### src/rtl/uart_frame_parser.sv
// Frame parser behind the UART receiver: SYNC, LEN, PAYLOAD[LEN], CHK.
// Holds one good payload until the consumer acknowledges it; reports framing errors.
module uart_frame_parser #(
    parameter int unsigned MAX_LEN     = 16,
    parameter int unsigned AW          = 4,
    parameter logic [7:0]  SYNC_BYTE   = 8'hA5,
    parameter int unsigned TIMEOUT_CYC = 250000
) (
    input  logic          clk,
    input  logic          rstn,
    input  logic [7:0]    rx_dat,
    input  logic          rx_ok,
    input  logic [AW-1:0] rd_addr,
    output logic [7:0]    rd_dat,
    output logic [AW:0]   frm_len,
    output logic          frm_valid,
    input  logic          frm_ack,
    output logic          busy,
    output logic          err_chk,
    output logic          err_len,
    output logic          err_to,
    output logic          err_ovr,
    output logic [7:0]    frm_cnt,
    output logic [7:0]    err_cnt
);

    localparam int unsigned DEPTH = 1 << AW;
    localparam int unsigned LW    = AW + 1;
    localparam int unsigned TW    = $clog2(TIMEOUT_CYC + 1);

    typedef enum logic [2:0] {
        S_IDLE,
        S_LEN,
        S_DATA,
        S_CHK,
        S_DONE
    } state_t;

    state_t        state_q, state_d;
    logic          rx_ok_d;
    logic          byte_evt;
    logic [LW-1:0] len_q, len_d;
    logic [LW-1:0] idx_q, idx_d;
    logic [7:0]    chk_q, chk_d;
    logic [TW-1:0] tcnt_q, tcnt_d;
    logic          timed;
    logic          time_up;
    logic          wr_en;
    logic [AW-1:0] wr_idx;
    logic [7:0]    mem [DEPTH];

    logic [LW-1:0] frm_len_d;
    logic          frm_valid_d;
    logic          busy_d;
    logic          err_chk_d, err_len_d, err_to_d, err_ovr_d;
    logic [7:0]    frm_cnt_d, err_cnt_d;

    // One byte per rising edge of the receiver strobe
    assign byte_evt = rx_ok & ~rx_ok_d;
    assign timed    = (state_q == S_LEN) || (state_q == S_DATA) || (state_q == S_CHK);
    assign time_up  = timed && (tcnt_q == TW'(TIMEOUT_CYC - 1));

    // Entries at or above MAX_LEN are never written, so they read back as zero
    assign rd_dat = mem[rd_addr];

    always_comb begin
        state_d     = state_q;
        len_d       = len_q;
        idx_d       = idx_q;
        chk_d       = chk_q;
        tcnt_d      = '0;
        wr_en       = 1'b0;
        wr_idx      = idx_q[AW-1:0];
        frm_len_d   = frm_len;
        frm_valid_d = frm_valid;
        frm_cnt_d   = frm_cnt;
        err_chk_d   = 1'b0;
        err_len_d   = 1'b0;
        err_to_d    = 1'b0;
        err_ovr_d   = 1'b0;
        err_cnt_d   = err_cnt;

        if (timed) begin
            tcnt_d = tcnt_q + TW'(1);
        end

        case (state_q)
            S_IDLE: begin
                if (byte_evt && (rx_dat == SYNC_BYTE)) begin
                    state_d = S_LEN;
                end
            end
            S_LEN: begin
                if (byte_evt) begin
                    tcnt_d = '0;
                    if ((rx_dat != 8'd0) && (32'(rx_dat) <= MAX_LEN)) begin
                        len_d   = LW'(rx_dat);
                        chk_d   = rx_dat;
                        idx_d   = '0;
                        state_d = S_DATA;
                    end else begin
                        err_len_d = 1'b1;
                        state_d   = S_IDLE;
                    end
                end else if (time_up) begin
                    tcnt_d   = '0;
                    err_to_d = 1'b1;
                    state_d  = S_IDLE;
                end
            end
            S_DATA: begin
                if (byte_evt) begin
                    tcnt_d = '0;
                    wr_en  = 1'b1;
                    chk_d  = chk_q ^ rx_dat;
                    idx_d  = idx_q + LW'(1);
                    if (idx_d == len_q) begin
                        state_d = S_CHK;
                    end
                end else if (time_up) begin
                    tcnt_d   = '0;
                    err_to_d = 1'b1;
                    state_d  = S_IDLE;
                end
            end
            S_CHK: begin
                if (byte_evt) begin
                    tcnt_d = '0;
                    if (rx_dat == chk_q) begin
                        frm_len_d   = len_q;
                        frm_valid_d = 1'b1;
                        frm_cnt_d   = frm_cnt + 8'd1;
                        state_d     = S_DONE;
                    end else begin
                        err_chk_d = 1'b1;
                        state_d   = S_IDLE;
                    end
                end else if (time_up) begin
                    tcnt_d   = '0;
                    err_to_d = 1'b1;
                    state_d  = S_IDLE;
                end
            end
            S_DONE: begin
                // Buffer is frozen; any byte here is dropped even if ack arrives together
                if (byte_evt) begin
                    err_ovr_d = 1'b1;
                end
                if (frm_ack) begin
                    frm_valid_d = 1'b0;
                    state_d     = S_IDLE;
                end
            end
            default: begin
                state_d = S_IDLE;
            end
        endcase

        if ((err_chk_d || err_len_d || err_to_d || err_ovr_d) && (err_cnt != 8'hFF)) begin
            err_cnt_d = err_cnt + 8'd1;
        end

        busy_d = (state_d == S_LEN) || (state_d == S_DATA) || (state_d == S_CHK);
    end

    always_ff @(posedge clk or negedge rstn) begin
        if (!rstn) begin
            state_q   <= S_IDLE;
            rx_ok_d   <= 1'b0;
            len_q     <= '0;
            idx_q     <= '0;
            chk_q     <= '0;
            tcnt_q    <= '0;
            frm_len   <= '0;
            frm_valid <= 1'b0;
            busy      <= 1'b0;
            err_chk   <= 1'b0;
            err_len   <= 1'b0;
            err_to    <= 1'b0;
            err_ovr   <= 1'b0;
            frm_cnt   <= '0;
            err_cnt   <= '0;
            for (int i = 0; i < int'(DEPTH); i++) begin
                mem[i] <= '0;
            end
        end else begin
            state_q   <= state_d;
            rx_ok_d   <= rx_ok;
            len_q     <= len_d;
            idx_q     <= idx_d;
            chk_q     <= chk_d;
            tcnt_q    <= tcnt_d;
            frm_len   <= frm_len_d;
            frm_valid <= frm_valid_d;
            busy      <= busy_d;
            err_chk   <= err_chk_d;
            err_len   <= err_len_d;
            err_to    <= err_to_d;
            err_ovr   <= err_ovr_d;
            frm_cnt   <= frm_cnt_d;
            err_cnt   <= err_cnt_d;
            if (wr_en) begin
                mem[wr_idx] <= rx_dat;
            end
        end
    end

endmodule

### config.mk
export PLATFORM = asap7
export DESIGN_NAME = uart_frame_parser
export DESIGN_NICKNAME = d
export VERILOG_FILES = /design/src/rtl/uart_frame_parser.sv
export SDC_FILE = /design/constraint.sdc
export NUM_CORES = 1
export LEC_CHECK = 0
export BUFFER_PORTS_ARGS = -buffer_cell BUFx2_ASAP7_75t_R
export CAP_MARGIN = 0
export CORE_MARGIN = 1.2
export CORE_UTILIZATION = 26
export CORNER = BC
export CTS_CLUSTER_DIAMETER = 10
export CTS_CLUSTER_SIZE = 20
export DETAILED_ROUTE_END_ITERATION = 10
export SLEW_MARGIN = 15
export SYNTH_ARGS = -nofsm -noshare
export SYNTH_HDL_FRONTEND = slang
export SYNTH_SLANG_ARGS = --single-unit
### constraint.sdc
# times in ps, capacitances in fF
create_clock -name clk -period 299 [get_ports clk]
set_clock_uncertainty 5 [all_clocks]
set_input_delay 59.8 -clock clk [delete_from_list [all_inputs] [get_ports clk]]
set_output_delay 59.8 -clock clk [all_outputs]
set_load 1 [all_outputs]
Word level (Yosys, flattened, before mapping):

Index checks and enable logic that the tools add are counted.

* register bits: 195
* logic and storage cells: 127
* output and inout port bits: 35
* input bits: 16

* muxes and demuxes: 44
* bitwise gates (word level): 5
* eq/ne operators: 18
* $lt $le $gt $ge: 4
* add/sub/neg operators: 4
* reduce and logical (&&, ||, !) cells: 21

Operators with widths (number)
* $bwmux W128: 1
* $mux W18: 4
* $mux W8: 6
* $bmux W8 S4: 1
* $demux W8 S4: 1
* $mux W3: 8
* $add A18 B1 Y18 const B: 1
* $eq A18 B18 Y1 const B: 1
* $add A8 B1 Y8 const B: 2
* $pmux W8 S2: 1
* $mux W1: 15
* $mux W5: 3
* $pmux W3 S5: 1
* $eq A3 B2 Y1 const B: 4
* $ge A5 B5 Y1 const B: 2
* $not A4 Y5: 2
* $pmux W5 S2: 1
* $eq A8 B8 Y1: 1
* $eq A8 B8 Y1 const B: 1
* $le A8 B5 Y1 const B: 1
* $ne A2 B2 Y1 const B: 4
* $ne A8 B8 Y1 const B: 1
* $reduce_and A4 Y1: 2
* $reduce_bool A8 Y1: 1
* 17 further kinds: 31

Longest topological paths before layout:

Gate-level depths: netlist (run 1).

* depth in word-level cells: 10
* gate-level depth with buffers: 9
* depth with buffers taken out: 6

Worst setup path after synthesis (run 1):

No wires, ideal clock.

* path type: input to output
* start: input rd_addr[0]
* end: output rd_dat[5]
* stages: 7
* data arrival time: 203.3 ps
* required time: 234.2 ps
* buffers on the path: 2
* slack: 30.9 ps
* cell sequence: BUFx2 > BUFx2 > NAND2x1 > OA211x2 > OR3x1 > OA211x2 > AO21x1

* word-level cells in the longest chain between the ends: 4

Ends and longest elaborated chain
* start, declared: line 13 `input logic [AW-1:0] rd_addr,`
* $not A4 Y5 (implied by the code): line 64 `assign rd_dat = mem[rd_addr];`
* $bmux W8 S4: line 64
* $mux W8 (implied by the code) (2 in series): line 64
* end, declared: line 14 `output logic [7:0] rd_dat,`

Every way passes these cells. The select of a mux whose other input is x is not followed.

Final worst setup path (run 1):

* start: input rd_addr[1]
* end: output rd_dat[3]

The elaborated chain is that of the path after synthesis.

==> metrics.md, run 1 <==
| Metric | Value |
|---|---|
| Run status | completed |
| Crit path kind | in2out |
| Post-DRT Antenna Nets | 0 |
| Vias | 10400 |
| Area after DPL | 167 um^2 |
| Slew at the pin with the worst max-slew slack | 127 ps |
| R2R Path Start | tcnt_q[0] |
| Place WS | -0.111 ps |
| Crit-path cells | BUFx2, INVx1, BUFx3, OA211x2, OR3x1, OA21x2, AO21x1, BUFx2 |
| Final net count | 1321 |
| Root Buffer | BUFx8 |
| Drc violations | 0 |
| Syn avg cell area | 0.140 um^2 |
| Part of the Yosys area used for sequential elements | 0.487 |
| Cts bufs inserted | 17 |
| Non-Filler Cell Area, Final | 175 um^2 |
| Mean routed wirelength per cell | 2.30 um |
| Setup ws final | 4.40 ps |
| Die Area | 705 um^2 |
| Global-route wire length before repair | 5.26 mm |
| Cells after synthesis | 1083 |
| Critical Path AT | 230 ps |
| Worst r2r path cells | 6 |
| Crit path buf inv count | 4 |
| Final Non-Filler Cells | 1494 |
| Sequential power share | 0.379 |
| Critical Path Sink Type | output port |
| Row cnt | 88 |
| Vias in the first global route | 9426 |
| Mapped Area | 152 um^2 |
| Max_cap viols | 0 |
| Sw Ratio | 0.283 |
| I/O Buffers | 50 |
| Power share of the combinational group | 0.084 |
| Initial drt markers | 217 |
| Number of clock sinks | 195 |
| Final Hold Vio Count | 0 |
| CP Data Required Time | 234 ps |
| Leakage power | 0.0969 uW |
| Multi-input combinational cell area | 66.5 um^2 |
| GRT Util Overall | 0.0593 |
| Max Slew Vio Count | 0 |
| CTS HTree Levels | 4 |
| Hold crit path type | in2async |
| Worst IR Drop VDD | 6.25 mV |
| Yosys warns | 1 |
| Tcrit/Tclk final | 0.985 |
| Height of the die | 26.6 um |
| GPL Wtd Cong | 0.555 |
| FF+latch count, synth | 195 |
| Die width | 26.6 um |
| Max incr delay on CP | 27 ps |
| RSZ-0062 raised after global routing | no |
| DP HPWL | 2.38 mm |
| FF/Latch Area | 73.9 um^2 |
| RR Endpoint | tcnt_q[16] |
| Synth Flop Type | DFFASRHQNx1 |
| Initial core utilization | 0.265 |
| Startpoint Class | primary input |
| Final min period | 295 ps |
| Total power | 1990 uW |
| FILL cells | 2564 |
| Drt first pass iters | 4 |
| DR vias/cell | 6.97 |
| Most used cell, CP | BUFx2 |
| Rel. slew slack | 0.603 |
| Clock-pin slew on the worst setup and hold paths | 13 ps |
| Layout area overhead | 15.6% |
| Largest net degree at the start of global routing | 49 |
| Post-synth ARST share | 1.00 |
| Worst Path Max Fanout | 10 |
| CTS Buffer Depth | 2 |
| Cell Pwr Density | 11400 nW/um^2 |
| Placed Cells | 1458 |
| Peak Freq | 3.39 GHz |
| Yosys cell types | 33 |
| Worst R2R Setup Slack | 34 ps |
| Gr ovfl total | 0 |
| Psw | 564 uW |
| IO Pins | 51 |
| Final wirelength | 3.43 mm |
| Crit path max-delay cell type | OA211x2 |
| Clk Latency, worst-skew pair | 62 ps |
| Setup violators final | 0 |
| Layout cell share with drive strength beyond 1 | 0.231 |
| Clock power frac | 0.537 |
| CTS tree | built |
| N_diodes | 0 |
| CORE AREA | 572 um^2 |
| Top delay family on crit path | buffers and inverters |
| Int Pwr | 1430 uW |
## final cells by class
type | instances | share of cell area
clock buffer | 21 | 0.0349
clock inverter | 11 | 0.0128
inverter | 117 | 0.0293
multi-input combinational | 688 | 0.380
sequential | 195 | 0.422
tap | 176 | 0.0293
tie | 195 | 0.0486
timing repair buffer | 91 | 0.0440
## through the flow
| stage | utilization | hold slack [ps] | TNS (ps) |
|---|---|---|---|
| 3_5_place_dp | 0.291 | 35.0 | -0.111 |
| 3_3_place_gp | 0.291 | 34.9 | 0 |
| 4_1_cts | 0.306 | 3.04 | 0 |
| 2_1_floorplan | - | 33.1 | 0 |
| 6_report | 0.306 | 4.58 | 0 |
| 5_1_grt | 0.306 | 2.24 | 0 |
## cells in the mapped netlist, types with 2 or more instances
cell / n / area [um^2]
DFFASRHQNx1: 195 / 73.9
AO21x1: 149 / 13.0
NOR2x1: 124 / 10.8
INVx1: 117 / 5.12
NAND2x1: 93 / 8.14
BUFx2: 75 / 5.47
OA211x2: 70 / 8.16
OR3x1: 50 / 4.37
OA21x2: 42 / 4.29
AND3x1: 37 / 3.24
AND2x2: 19 / 1.66
XNOR2x2: 19 / 3.05
OAI21x1: 17 / 1.98
OR2x2: 16 / 1.40
OR4x1: 11 / 1.12
BUFx3: 7 / 0.612
OR5x1: 7 / 0.816
AND4x1: 5 / 0.510
AND5x1: 4 / 0.467
AOI21x1: 3 / 0.350
OA22x2: 3 / 0.437
OR3x4: 3 / 0.394
XOR2x2: 3 / 0.481
NAND3x1: 2 / 0.321
NOR3x1: 2 / 0.321
OR2x4: 2 / 0.233
OR3x2: 2 / 0.204
## sequential cells by signal, indices dropped and copies added, names as in the netlist
register	flops
busy	1
chk_q	8
err_chk	1
err_cnt	8
err_len	1
err_ovr	1
err_to	1
frm_cnt	8
frm_len	5
frm_valid	1
idx_q	5
len_q	5
mem	128
rx_ok_d	1
state_q	3
tcnt_q	18
## worst reg2reg max path, stage by stage, from the launching register on
cell and delay (ps):
DFFASRHQNx1 53, OR5x1 48, OR5x1 39, OR3x2 31, OR3x2 31, XOR2x2 26, AND2x2 14
## repair_timing
action                     4_1_cts  5_1_grt
setup endpoints to repair        1        5
hold buffers                     1        0
hold endpoints to repair         1        0
gates cloned                     0        1
setup buffers                    0        2
gates resized for setup          1        2
## logic make-up (layout without fill, tap and decap cells)
group	after synthesis	count (layout)	share of synthesized area
compound gates	286	286	0.188
xor+xnor	23	23	0.0244
other cells	1	195	0.000288
flops	195	195	0.487
simple gates	379	379	0.226
buf+inv	199	240	0.0738
## power groups by stage
stage / combinational, uW / clock, uW / sequential [uW]
floorplan: 113 / 0 / 774
global placement: 165 / 0 / 774
detailed placement: 165 / 0 / 774
CTS: 165 / 1080 / 757
global route: 176 / 1110 / 755
finish: 167 / 1070 / 756
## routing by layer
layer	track usage	wire (um)	vias to the layer above
M1	-	-	3832
M2	0.133	1280	6008
M3	0.124	1780	504
M4	0.0130	257	75
M5	0.0186	115	0
M6	0	0	0
M7	0	0	-
## how the worst max path moves through the flow
stage,to,cells past startpoint,start,slack [ps]
floorplan,rd_dat[5],7,rd_addr[0],31
global placement,rd_dat[2],7,rd_addr[0],4
detailed placement,rd_dat[0],7,rd_addr[0],-0.1
CTS,rd_dat[0],6,mem[32],2
global route,rd_dat[5],6,mem[37],0.5
finish,rd_dat[3],8,rd_addr[1],4
## layout by cell type (no fill, tap or decap), types with 5 or more instances in the layout
cell,n
AND4x1,5
BUFx16f,16
INVx1,116
OA211x2,70
AND3x1,37
OR5x1,7
OAI21x1,17
AND2x2,19
OR2x2,16
DFFASRHQNx1,195
XNOR2x2,19
OA21x2,42
BUFx2,50
OR4x1,11
NOR2x1,124
NAND2x1,93
OR3x1,50
BUFx6f,5
BUFx3,34
TIEHIx1,195
AO21x1,149
Power figures use the tool's default switching activity.
==> inputs of run 2 (changes only) <==
Settings changed: CELL_PAD_IN_SITES_DETAIL_PLACEMENT set to 0, CELL_PAD_IN_SITES_GLOBAL_PLACEMENT set to 2, PLACE_DENSITY_LB_ADDON set to 0.1.
==> run 2 against run 1 <==
Effect of this change:
- final area increased by 0.45%
- total power decreased by 1.1%
- clock power hardly changed
- global-route usage rose by 1.0 points
- routed wire length up 17%
- setup slack better by 0.66 ps
- maximum frequency up 0.23%
- core utilization is 0.14 points higher
- critical path depth did not move
- via count increased by 0.42%
==> metrics.md, run 2 (synthesis results as in run 1) <==
| Metric | Value |
|---|---|
| Run status | completed |
| GPL Wtd Cong | 0.546 |
| Global-route wire length before repair | 5.85 mm |
| Startpoint Class | primary input |
| CORE AREA | 572 um^2 |
| Slew at the pin with the worst max-slew slack | 89.6 ps |
| Vias | 10500 |
| Crit-path cells | BUFx3, BUFx24, NAND2x1, OA211x2, OR3x1, OA21x2, AO21x1, BUFx2 |
| Sw Ratio | 0.296 |
| Cell Pwr Density | 11200 nW/um^2 |
| Final Hold Vio Count | 0 |
| DP HPWL | 2.68 mm |
| Critical Path Sink Type | output port |
| Clk Latency, worst-skew pair | 65 ps |
| Final min period | 294 ps |
| Clock power frac | 0.528 |
| Leakage power | 0.0980 uW |
| DR vias/cell | 6.95 |
| Max reg flops | 128 |
| Drt first pass iters | 3 |
| Setup ws final | 5.06 ps |
| Psw | 582 uW |
| Commonest non-fill, non-tap cells in the layout | DFFASRHQNx1, TIEHIx1, AO21x1, NOR2x1, INVx1 |
| Die Area | 705 um^2 |
| Final net count | 1332 |
| Max Slew Vio Count | 0 |
| Place WS | 5.27 ps |
| Total power | 1970 uW |
| Setup violators final | 0 |
| Row cnt | 88 |
| GRT Util Overall | 0.0695 |
| Height of the die | 26.6 um |
| Final Non-Filler Cells | 1505 |
| Number of clock sinks | 195 |
| Cts bufs inserted | 17 |
| Layout area overhead | 16.1% |
| N_diodes | 0 |
| Int Pwr | 1390 uW |
| Hold crit path type | in2reg |
| Root Buffer | BUFx8 |
| Clock-pin slew on the worst setup and hold paths | 13 ps |
| Largest regs | mem x128, tcnt_q x18 |
| Crit path buf inv count | 3 |
| Initial core utilization | 0.265 |
| Gr ovfl total | 0 |
| Hold Slack | 6.44 ps |
| IO Pins | 51 |
| Sequential power share | 0.384 |
| Critical Path AT | 229 ps |
| Placed Cells | 1460 |
| Power share of the combinational group | 0.088 |
| Post-DRT Antenna Nets | 0 |
| Vias in the first global route | 9100 |
| Initial drt markers | 201 |
| Crit path kind | in2out |
| Top reg by flops | mem |
| Layout cell share with drive strength beyond 1 | 0.238 |
| I/O Buffers | 50 |
| Setup tns final | 0 ps |
| Mean routed wirelength per cell | 2.66 um |
| Worst Path Max Fanout | 32 |
| CTS tree | built |
| CTS Buffer Depth | 2 |
| Tcrit/Tclk final | 0.983 |
| Worst IR Drop VDD | 5.20 mV |
| Top delay family on crit path | compound AO/OA/AOI/OAI gates |
| Max_cap viols | 0 |
| Peak Freq | 3.40 GHz |
| Drc violations | 0 |
| Die width | 26.6 um |
| RSZ-0062 raised after global routing | yes |
| CP Data Required Time | 234 ps |
| Largest net degree at the start of global routing | 43 |
| Crit path max-delay cell type | OA211x2 |
| Final wirelength | 4.00 mm |
| Max incr delay on CP | 30 ps |
| Rel. slew slack | 0.720 |
| CTS HTree Levels | 4 |
==> run 2: path summary, 6_finish.rpt <==
kind | from | end | slack [ps] | depth (start not counted)
worst max-delay path | rd_addr[0] | rd_dat[1] | 5 | 8
worst min-delay path | frm_ack | state_q[2] | 6 | 3
worst max register to register | tcnt_q[0] | tcnt_q[12] | 37 | 7
worst min register to register | frm_valid | frm_valid | 36 | 1
max in group asynchronous | rstn | mem[10] | 190 | 3
min in group asynchronous | rstn | err_cnt[2] | 15 | 2
==> run 2: final cells by class <==
class                           instances  area (um^2)
Clock buffer                           19         5.61
Clock inverter                         13         2.14
Fill cell                            2759          396
Inverter                              117         5.13
Multi-Input combinational cell        688         66.5
Sequential cell                       195         73.9
Tap cell                              176         5.13
Tie cell                              195         8.53
Timing Repair Buffer                  102         9.11
==> run 2: through the flow <==
step | area [um^2] | utilization
2_1_floorplan | 160 | -
3_3_place_gp | 167 | 0.292
3_5_place_dp | 167 | 0.292
4_1_cts | 175 | 0.306
5_1_grt | 176 | 0.308
6_report | 176 | 0.308
==> run 2: power groups by stage <==
stage / logic (uW) / clock network, uW / registers (uW)
CTS: 177 / 1070 / 757
floorplan: 113 / 0 / 774
global route: 186 / 1100 / 755
detailed placement: 176 / 0 / 774
finish: 174 / 1040 / 756
global placement: 176 / 0 / 774
==> run 2: repair_timing <==
action	4_1_cts	5_1_grt
hold buffers	2	0
resized for setup	0	4
pin swaps	0	4
setup buffers	2	9
endpoints found under the setup margin	2	7
hold endpoints to repair	4	0
==> run 2: layer usage <==
metal | vias to the layer above | global-route usage | wire, um
M7 | - | 0 | 0
M6 | 0 | 0 | 0
M5 | 2 | 0.0167 | 75
M4 | 71 | 0.0161 | 138
M3 | 329 | 0.134 | 1950
M2 | 6207 | 0.173 | 1840
M1 | 3854 | - | -
==> run 2: worst reg2reg max path, stage by stage, from the launching register on <==
cell,delay [ps]
DFFASRHQNx1,54
OR5x1,48
OR5x1,40
BUFx3,20
OR3x4,36
OR2x2,20
NAND2x1,7
OA211x2,20
==> inputs of run 3 (changes only) <==
Settings changed: RECOVER_POWER set to 50.
==> run 3 against run 2 <==
Effect of this change:
- critical path depth did not move
- hold slack hardly changed
- critical path type unchanged
- total power about the same
- maximum frequency did not move
- non-clock buffer count stayed put
- sequential cell count unchanged
- critical endpoint unchanged
==> metrics.md, run 3 (synthesis results as in run 1) <==
| Metric | Value |
|---|---|
| Layout area overhead | 15.9% |
| Largest regs | mem x128, tcnt_q x18 |
| Row cnt | 88 |
| Critical Path AT | 229 ps |
| CORE AREA | 572 um^2 |
| Cts bufs inserted | 17 |
| Vias | 10500 |
| Height of the die | 26.6 um |
| Initial core utilization | 0.265 |
| Worst IR Drop VDD | 5.20 mV |
| Hold Path Sink | state_q[2] |
| Drt first pass iters | 3 |
| Placed Cells | 1460 |
| Global-route wire length before repair | 5.85 mm |
| Max_cap viols | 0 |
| CTS HTree Levels | 4 |
| CTS Buffer Depth | 2 |
| N_diodes | 0 |
| Clock-pin slew on the worst setup and hold paths | 13 ps |
| Place WS | 5.27 ps |
| Cell Pwr Density | 11200 nW/um^2 |
| Setup tns final | 0 ps |
| DP HPWL | 2.68 mm |
| Root Buffer | BUFx8 |
| Gr ovfl total | 0 |
| Clk Latency, worst-skew pair | 65 ps |
| GRT Util Overall | 0.0695 |
| Drc violations | 0 |
| GPL Wtd Cong | 0.546 |
| Max incr delay on CP | 30 ps |
| Critical Path Sink Type | output port |
| Die width | 26.6 um |
| Leakage power | 0.0977 uW |
| Max reg flops | 128 |
| Fin util | 0.307 |
| Commonest non-fill, non-tap cells in the layout | DFFASRHQNx1, TIEHIx1, AO21x1, NOR2x1, INVx1 |
| R2R Path Start | tcnt_q[0] |
| Run status | completed |
| Final net count | 1332 |
| Tcrit/Tclk final | 0.983 |
| Setup ws final | 5.06 ps |
| Initial drt markers | 198 |
| Startpoint Class | primary input |
| Worst hold start | frm_ack |
| DR vias/cell | 6.95 |
| Rel. slew slack | 0.550 |
| Top delay family on crit path | compound AO/OA/AOI/OAI gates |
| Crit path kind | in2out |
| Worst Path Max Fanout | 32 |
| Crit path buf inv count | 3 |
| WHS Path Cells | 3 |
| Crit-path cells | BUFx3, BUFx24, NAND2x1, OA211x2, OR3x1, OA21x2, AO21x1, BUFx2 |
| I/O Buffers | 50 |
| Largest net degree at the start of global routing | 43 |
| Hold crit path type | in2reg |
| Worst R2R Setup Slack | 37 ps |
| Crit path max-delay cell type | OA211x2 |
| Worst r2r path cells | 7 |
| IO Pins | 51 |
| Layout cell share with drive strength beyond 1 | 0.238 |
| Top reg by flops | mem |
| Slew at the pin with the worst max-slew slack | 144 ps |
| Max Slew Vio Count | 0 |
| Hold Slack | 6.45 ps |
| Final min period | 294 ps |
| RSZ-0062 raised after global routing | yes |
| Number of clock sinks | 195 |
| Die Area | 705 um^2 |
| RR Endpoint | tcnt_q[12] |
| CP Data Required Time | 234 ps |
| Final wirelength | 4.01 mm |
| Post-DRT Antenna Nets | 0 |
| Peak Freq | 3.40 GHz |
| CTS tree | built |
| Setup violators final | 0 |
| Vias in the first global route | 9100 |
| Final Hold Vio Count | 0 |
| Final Non-Filler Cells | 1505 |
| Mean routed wirelength per cell | 2.66 um |
-- run 3: final cells by class --
type,count,area (um^2)
Clock inverter,13,2.14
Tap cell,176,5.13
Clock buffer,19,5.61
Fill cell,2763,396
Timing Repair Buffer,102,8.82
Sequential cell,195,73.9
Tie cell,195,8.53
Multi-Input combinational cell,688,66.5
Inverter,117,5.13
-- run 3: power by group --
| group | switching [uW] | internal (uW) | total, uW |
|---|---|---|---|
| Combinational | 113 | 59.6 | 172 |
| Clock | 467 | 573 | 1040 |
| Sequential | 2.56 | 755 | 757 |
| Total | 582 | 1390 | 1970 |
-- run 3: metrics by stage --
stage | area, um^2 | total power [uW]
after global routing | 176 | 2040
after detailed placement | 167 | 950
final | 176 | 1970
after CTS | 175 | 2000
after global placement | 167 | 950
after floorplan | 160 | 887
-- run 3: worst register-to-register path: stages (launching register included) --
cell	delay [ps]
DFFASRHQNx1	54
OR5x1	48
OR5x1	40
BUFx3	20
OR3x4	36
OR2x2	20
NAND2x1	7
OA211x2	20
-- run 3: timing repair --
| action | 4_1_cts | 5_1_grt |
|---|---|---|
| hold buffers | 2 | 0 |
| endpoints found under the setup margin | 2 | 7 |
| pin swaps | 0 | 4 |
| gates resized for setup | 0 | 4 |
| hold endpoints to repair | 4 | 0 |
| setup buffers | 2 | 9 |
-- run 3: worst max path at each step --
stage | from | to | depth (start not counted)
2_1_floorplan | rd_addr[0] | rd_dat[5] | 7
3_3_place_gp | rd_addr[0] | rd_dat[1] | 7
3_5_place_dp | rd_addr[0] | rd_dat[5] | 7
4_1_cts | mem[37] | rd_dat[5] | 6
5_1_grt | mem[37] | rd_dat[5] | 6
6_report | rd_addr[0] | rd_dat[1] | 8
-- run 3: metal layers --
| metal | routed length, um | part of all wire | GRT usage |
|---|---|---|---|
| M7 | 0 | 0 | 0 |
| M6 | 0 | 0 | 0 |
| M5 | 75 | 0.019 | 0.0167 |
| M4 | 138 | 0.034 | 0.0161 |
| M3 | 1950 | 0.49 | 0.134 |
| M2 | 1840 | 0.46 | 0.173 |
